[config.mk]
export PLATFORM = ihp-sg13g2
export DESIGN_NAME = burst_shift_register
export DESIGN_NICKNAME = d
export VERILOG_FILES = /design/src/rtl/burst_shift_register.sv
export SDC_FILE = /design/constraint.sdc
export NUM_CORES = 1
export LEC_CHECK = 0
export BUFFER_PORTS_ARGS = -buffer_cell sg13g2_buf_2
export CORE_AREA = 22 22 85 88
export DETAILED_ROUTE_END_ITERATION = 10
export DIE_AREA = 0 0 107 110
export PLACE_DENSITY = 0.86
export SYNTH_ARGS = -nofsm -noshare
export SYNTH_HDL_FRONTEND = slang
export SYNTH_SLANG_ARGS = --single-unit
[constraint.sdc]
create_clock -name clk -period 2.25 [get_ports clk]
set_clock_uncertainty 0.05 [all_clocks]
set_input_delay 0.1125 -clock clk [delete_from_list [all_inputs] [get_ports clk]]
set_output_delay 0.1125 -clock clk [all_outputs]
set_load 0.01 [all_outputs]
[src/rtl/burst_shift_register.sv]
// Universal shift register that runs multi-step bursts of S-bit shifts or rotates.
// A single start command launches the burst; busy/done report progress and sOut shows the bits that left Q.
module burst_shift_register #(
  parameter int N  = 8,
  parameter int S  = 1,
  parameter int CW = 4
) (
  input  logic          clk,
  input  logic          clr,
  input  logic [N-1:0]  D,
  input  logic          load,
  input  logic          start,
  input  logic [2:0]    mode,
  input  logic [CW-1:0] count,
  input  logic [S-1:0]  dSerial,
  input  logic          abort,
  output logic [N-1:0]  Q,
  output logic [S-1:0]  sOut,
  output logic          busy,
  output logic          done
);

  typedef enum logic {
    IDLE,
    SHIFT
  } state_t;

  state_t        state, state_next;
  logic [2:0]    mode_reg, mode_next;
  logic [CW-1:0] remaining, remaining_next;
  logic [N-1:0]  q_next, step_q;
  logic [S-1:0]  sout_next, step_s;
  logic          done_next;

  assign busy = (state == SHIFT);

  always_ff @(posedge clk or negedge clr) begin
    if (!clr) begin
      state     <= IDLE;
      mode_reg  <= 3'b000;
      remaining <= '0;
      Q         <= '0;
      sOut      <= '0;
      done      <= 1'b0;
    end else begin
      state     <= state_next;
      mode_reg  <= mode_next;
      remaining <= remaining_next;
      Q         <= q_next;
      sOut      <= sout_next;
      done      <= done_next;
    end
  end

  // One step of the latched mode; unused mode codes leave Q and sOut alone.
  always_comb begin
    step_q = Q;
    step_s = sOut;
    case (mode_reg)
      3'b000: begin
        step_q = {Q[N-1-S:0], dSerial};
        step_s = Q[N-1 -: S];
      end
      3'b001: begin
        step_q = {dSerial, Q[N-1:S]};
        step_s = Q[S-1:0];
      end
      3'b010: begin
        step_q = {Q[N-1-S:0], Q[N-1 -: S]};
        step_s = Q[N-1 -: S];
      end
      3'b011: begin
        step_q = {Q[S-1:0], Q[N-1:S]};
        step_s = Q[S-1:0];
      end
      3'b100: begin
        step_q = {{S{Q[N-1]}}, Q[N-1:S]};
        step_s = Q[S-1:0];
      end
      default: begin
        step_q = Q;
        step_s = sOut;
      end
    endcase
  end

  always_comb begin
    state_next     = state;
    mode_next      = mode_reg;
    remaining_next = remaining;
    q_next         = Q;
    sout_next      = sOut;
    done_next      = 1'b0;
    case (state)
      IDLE: begin
        if (load) begin
          q_next = D;
        end else if (start) begin
          if (count == '0) begin
            done_next = 1'b1;
          end else begin
            mode_next      = mode;
            remaining_next = count;
            state_next     = SHIFT;
          end
        end
      end
      SHIFT: begin
        if (abort) begin
          remaining_next = '0;
          state_next     = IDLE;
        end else begin
          q_next    = step_q;
          sout_next = step_s;
          if (remaining != '0) begin
            remaining_next = remaining - 1'b1;
          end
          // The last step returns to IDLE and flags completion on the same edge.
          if (remaining == {{(CW-1){1'b0}}, 1'b1}) begin
            state_next = IDLE;
            done_next  = 1'b1;
          end
        end
      end
      default: state_next = IDLE;
    endcase
  end

endmodule

==> out/metrics.yaml, run 1 <==
nNetsFinal: 192
die_y_um: 110
grt_pass1_vias: 1083
cpMaxStageDelayCell: "nor2b_1"
cts_buffers: 5
synth_cell_types: 28
grt_max_degree: 9
overflow: 0
ys_ff_latch: 18
cts_tree: "done"
worst_slew_margin_rel_pct: 85.1
numClockSinks: 18
hold_viol: 0
tightestPinTransition_ns: 0.374
fill_cells: 217
drt_wl_total_um: 4620
p_leak_nw: 112
clk_pin_slew_ns: 0.06
setup_viol: 0
power_density_nw_per_um2: 467
cp_top_family: "simple AND/OR/NAND/NOR gates"
dieArea_um2: 11800
synth_area_leaders: "dfrbpq_1 40%, mux2_1 14%, o21ai_1 7.9%"
pin_count: 32
syn_inst: 131
pre_cts_ws_ns: 1.09
fin_ws_ns: 1.06
crit_arrival_ns: 1.22
via_per_inst: 6.53
htree_levels: 2
antenna_found_initial: 0
wl_per_cell_um: 27.0
drv_cap: 0
synth.net_count: 152
period_share_pct: 52.8
gp_congestion: 0.520
dr.pass1.iters: 4
diodes: 0
seq_area_um2: 882
max_freq_mhz: 841
cp_max_fo: 8
hp-class: "in -> async"
cp.required_ns: 2.28
crit_type: "reg -> reg"
status: "finished clean"
synth.top_cell.area_share_pct: 40.3
peakVddDrop_mv: 2.51
post-dp-hpwl_um: 3580
fin_crit_ns: 1.19
core_area_um2: 4040
yosysWarnings: 1
final_cells: 171
drt_iter0_markers: 107
start_util_pct: 54.2
dieWidth_um: 107
rsz0062_at_grt: "no"
largest_reg_flops: 8
ant_nets: 0
grt_first_pass_wirelength_um: 7280
drive_above_1_share_pct: 25.1
remaining_drc_errors: 0
cts-root-buf: "buf_2"
fin_area_um2: 2470
yosys.area.top_type: "dfrbpq_1"
synth_area_um2: 2190
slew_viol_final: 0
post_dp_cell_area_um2: 2410
drv_fanout: 0
clk_latency_ns: 0.20
crit_chain: "nor2b_1 -> mux2_1 -> a21oi_1 -> o21ai_1"
timing.hold.ws_ns: 0.0587
cts_setup_buffers: 0
cts_resized: 0
place_inst: 164
hold_buffers: 0
cp-end-kind: "register"
syn_avg_cell_area_um2: 16.7
vias: 1116
worstSetupStartpointType: "register"
clk_path_buf_depth: 2
io_buffers: 31
critPathMaxStageDelay_ns: 0.37
grtUsageTotal_pct: 5.89
well_tap_count: 0
critical_path_buf_inv_count: 0
yosysSeqAreaShare_pct: 40.3
multi_input_area_um2: 1180
setup_tns_ns: 0
synthToLayoutAreaGrowth_pct: 12.8
rows: 17
-- through the flow --
step           util, %  power (mW)
6_report          61.1        1.15
5_1_grt           61.1        1.22
4_1_cts           61.1        1.16
3_5_place_dp      59.7        1.04
3_3_place_gp      59.7        1.02
2_1_floorplan        -       0.929
-- report_power, final --
part	internal (mW)	switching (mW)
Clock	0.0468	0.0728
Combinational	0.203	0.177
Sequential	0.563	0.0914
Total	0.813	0.341
-- layer usage --
layer | global-route usage (%) | wire (um) | up-vias
Metal5 | 0 | 0 | -
Metal4 | 0 | 196 | 0
Metal2 | 16.3 | 2460 | 502
Metal3 | 8.22 | 1960 | 43
Metal1 | - | - | 571
-- cell usage after synthesis (all sizes together) --
| master | n |
|---|---|
| nand3b | 1 |
| o21ai | 19 |
| dfrbpq | 18 |
| or2 | 1 |
| buf | 5 |
| nor3 | 2 |
| inv | 3 |
| mux2 | 17 |
| nor2 | 7 |
| nor2b | 7 |
| nand3 | 4 |
| nand2 | 11 |
| a21oi | 11 |
| or3 | 2 |
| nand2b | 3 |
| and2 | 2 |
| a221oi | 4 |
| a22oi | 4 |
| nor4 | 1 |
| a21o | 9 |
-- kinds of logic after synthesis --
| kind of cell | synth area share, % |
|---|---|
| buf+inv | 5.72 |
| mux | 14.1 |
| flops | 40.3 |
| simple gates | 17.3 |
| compound gates | 22.6 |
-- final cells by class --
type                    count  area share (%)
repair buffers             38            13.4
clock inverters             2           0.441
inverters                   3           0.661
clock buffers               5            1.84
multi-input cells         105            47.9
flip-flops and latches     18            35.7
-- worst paths after layout --
check                                 start            to  slack (ns)  depth (start not counted)
min in group clk                    mode[0]   mode_reg[0]        0.06                          2
worst min register to register         sOut          sOut        0.28                          1
worst min-delay path                    clr  remaining[2]        0.06                          1
worst max register to register  mode_reg[2]          Q[6]        1.06                          4
max in group asynchronous               clr   mode_reg[1]        1.79                          2
worst max-delay path            mode_reg[2]          Q[6]        1.06                          4
-- cells in the final DEF (no fill, tap or decap), types with 4 or more instances in the layout --
cell,instances
a21o_1,8
a21oi_1,10
a221oi_1,4
a22oi_1,4
buf_1,7
buf_2,36
dfrbpq_1,18
inv_1,5
mux2_1,17
nand2_1,11
nand3_1,4
nor2_1,6
nor2b_1,5
o21ai_1,19
(Power assumes the default switching activity.)
==> inputs of run 2 (changes only) <==
--- a/config.mk
+++ b/config.mk
@@ -6,10 +6,10 @@
 export NUM_CORES = 1
 export LEC_CHECK = 0
 export BUFFER_PORTS_ARGS = -buffer_cell sg13g2_buf_2
-export CORE_AREA = 22 22 85 88
+export CORE_MARGIN = 22
+export CORE_UTILIZATION = 54
 export DETAILED_ROUTE_END_ITERATION = 10
-export DIE_AREA = 0 0 107 110
-export PLACE_DENSITY = 0.86
+export PLACE_DENSITY = 0.84
 export SYNTH_ARGS = -nofsm -noshare
 export SYNTH_HDL_FRONTEND = slang
 export SYNTH_SLANG_ARGS = --single-unit
==> constraint.sdc (replaced) <==
create_clock -name clk -period 1.1 [get_ports clk]
set_clock_uncertainty 0.05 [all_clocks]
set_input_delay 0.055 -clock clk [delete_from_list [all_inputs] [get_ports clk]]
set_output_delay 0.055 -clock clk [all_outputs]
set_load 0.01 [all_outputs]
==> out/metrics.yaml, run 2 (synthesis results as in run 1) <==
status: "finished clean"
cts_tree: "done"
drive_above_1_share_pct: 25.8  # +0.70 points
clk_path_buf_depth: 2  # unchanged
routed.top_layer: "Metal4"
cpMaxStageDelayCell: "dfrbpq_2"
pin_count: 32  # unchanged
period_share_pct: 91.9  # +39 points
wl_per_cell_um: 25.5  # -5.6%
rsz0062_at_grt: "no"
dieWidth_um: 108  # +0.64%
core_area_um2: 3830  # -5.2%
post-dp-hpwl_um: 3460  # -3.4%
critical_path_buf_inv_count: 1  # +1
crit_type: "reg -> reg"
diodes: 0  # unchanged
hp-class: "in -> reg"
grt_first_pass_wirelength_um: 7290  # about the same
ant_nets: 0  # unchanged
cts_setup_buffers: 0  # unchanged
remaining_drc_errors: 0  # unchanged
cts_buffers: 5  # unchanged
wl_metal4_um: 115  # -41%
fin_ws_ns: 0.0894  # -0.972 ns
hold_viol: 0  # unchanged
numClockSinks: 18  # unchanged
via_per_inst: 6.42  # -1.6%
drt_iter0_markers: 76  # -29%
die_y_um: 108  # -2.1%
slew_viol_final: 0  # unchanged
max_freq_mhz: 990  # +18%
timing.hold.ws_ns: 0.0285  # -0.0302 ns
crit_arrival_ns: 1.03  # -0.19 ns
worstSetupStartpointType: "register"
cp.required_ns: 1.12  # -1.16 ns
metal2Wirelength_um: 2460  # -0.12%
antenna_found_initial: 0  # unchanged
start_util_pct: 57.1  # +3.0 points
peakVddDrop_mv: 5.24  # +110%
fill_cells: 202  # -6.9%
cp_max_fo: 7  # -1
dieArea_um2: 11600  # -1.5%
final_common_cell: "buf_2"
power_density_nw_per_um2: 927  # +98%
post-route-util_pct: 67.0  # +5.9 points
drv_fanout: 0  # unchanged
cp_top_family: "flip-flops"
clk_pin_slew_ns: 0.06  # about the same
final_cell_mix: "37 x buf_2, 19 x o21ai_1, 17 x dfrbpq_1, 17 x mux2_1, 11 x nand2_1"
cts-root-buf: "buf_2"
cp-end-kind: "register"
largest_reg_flops: 8  # unchanged
setup_viol: 0  # unchanged
drv_cap: 0  # unchanged
fin_crit_ns: 1.01  # -0.178 ns
htree_levels: 2  # unchanged
dr.pass1.iters: 4  # unchanged
gp_congestion: 0.506  # -2.8%
overflow: 0  # unchanged
well_tap_count: 0  # unchanged
worst_slew_margin_rel_pct: 91.0  # +6.0 points
grt_max_degree: 9  # unchanged
wl_metal3_um: 1960  # +0.15%
io_buffers: 31  # unchanged
pre_cts_ws_ns: 0.0530  # -1.04 ns
vias: 1143  # +2.4%
rows: 16  # -1
drt_wl_total_um: 4540  # -1.8%
clk_latency_ns: 0.20  # about the same
grtUsageTotal_pct: 5.87  # -0.024 points
nNetsFinal: 199  # +3.6%
synthToLayoutAreaGrowth_pct: 17.2
tightestPinTransition_ns: 0.225  # -0.149 ns
power_mw: 2.38  # +110%
setup_tns_ns: 0  # unchanged
grt_pass1_vias: 1216  # +12%
crit_chain: "nor2b_1 -> buf_2 -> mux2_1 -> a21oi_1 -> o21ai_1"
p_leak_nw: 93.1  # -17%
critPathMaxStageDelay_ns: 0.23  # -0.14 ns
run 2: through the flow:
step / cells / instance area [um2]
after global routing: 178 / 2570
after CTS: 177 / 2540
after detailed placement: 167 / 2440
after floorplan: 131 / 2190
after global placement: 167 / 2440
final: 178 / 2570
run 2: power breakdown:
part           switching, mW  internal, mW  total, mW
sequential             0.190          1.15       1.34
combinational          0.363         0.436      0.799
clock                  0.143        0.0957      0.239
total                  0.695          1.69       2.38
run 2: worst min-delay path, cell delays in order:
cell,delay [ns]
buf_2,0.06
o21ai_1,0.08
o21ai_1,0.05
run 2: final cells by class:
cell class / instances / area, um2 / area share, %
multi-input combinational: 105 / 1180 / 46.1
inverter: 3 / 16.3 / 0.636
timing repair buffer: 45 / 428 / 16.7
sequential: 18 / 884 / 34.4
clock inverter: 2 / 10.9 / 0.424
clock buffer: 5 / 45.4 / 1.77
run 2: path summary, 6_finish.rpt:
path / start / to / slack [ns] / depth (start not counted)
worst max-delay path: mode_reg[2] / Q[4] / 0.09 / 5
worst min-delay path: D[5] / Q[5] / 0.03 / 3
worst max register to register: mode_reg[2] / Q[4] / 0.09 / 5
worst min register to register: sOut / sOut / 0.28 / 1
max in group asynchronous: clr / Q[2] / 0.34 / 3
min in group asynchronous: clr / busy / 0.36 / 2
run 2: what timing repair did:
| action | 4_1_cts | 5_1_grt |
|---|---|---|
| endpoints found under the hold margin | 4 | 1 |
| hold buffers | 3 | 1 |
| resized for setup | 0 | 2 |
| endpoints found under the setup margin | 0 | 7 |
run 2: routing by layer:
metal	up-vias	global-route usage (%)
Metal1	586	-
Metal5	-	0
Metal4	0	0
Metal3	26	9.09
Metal2	531	15.2
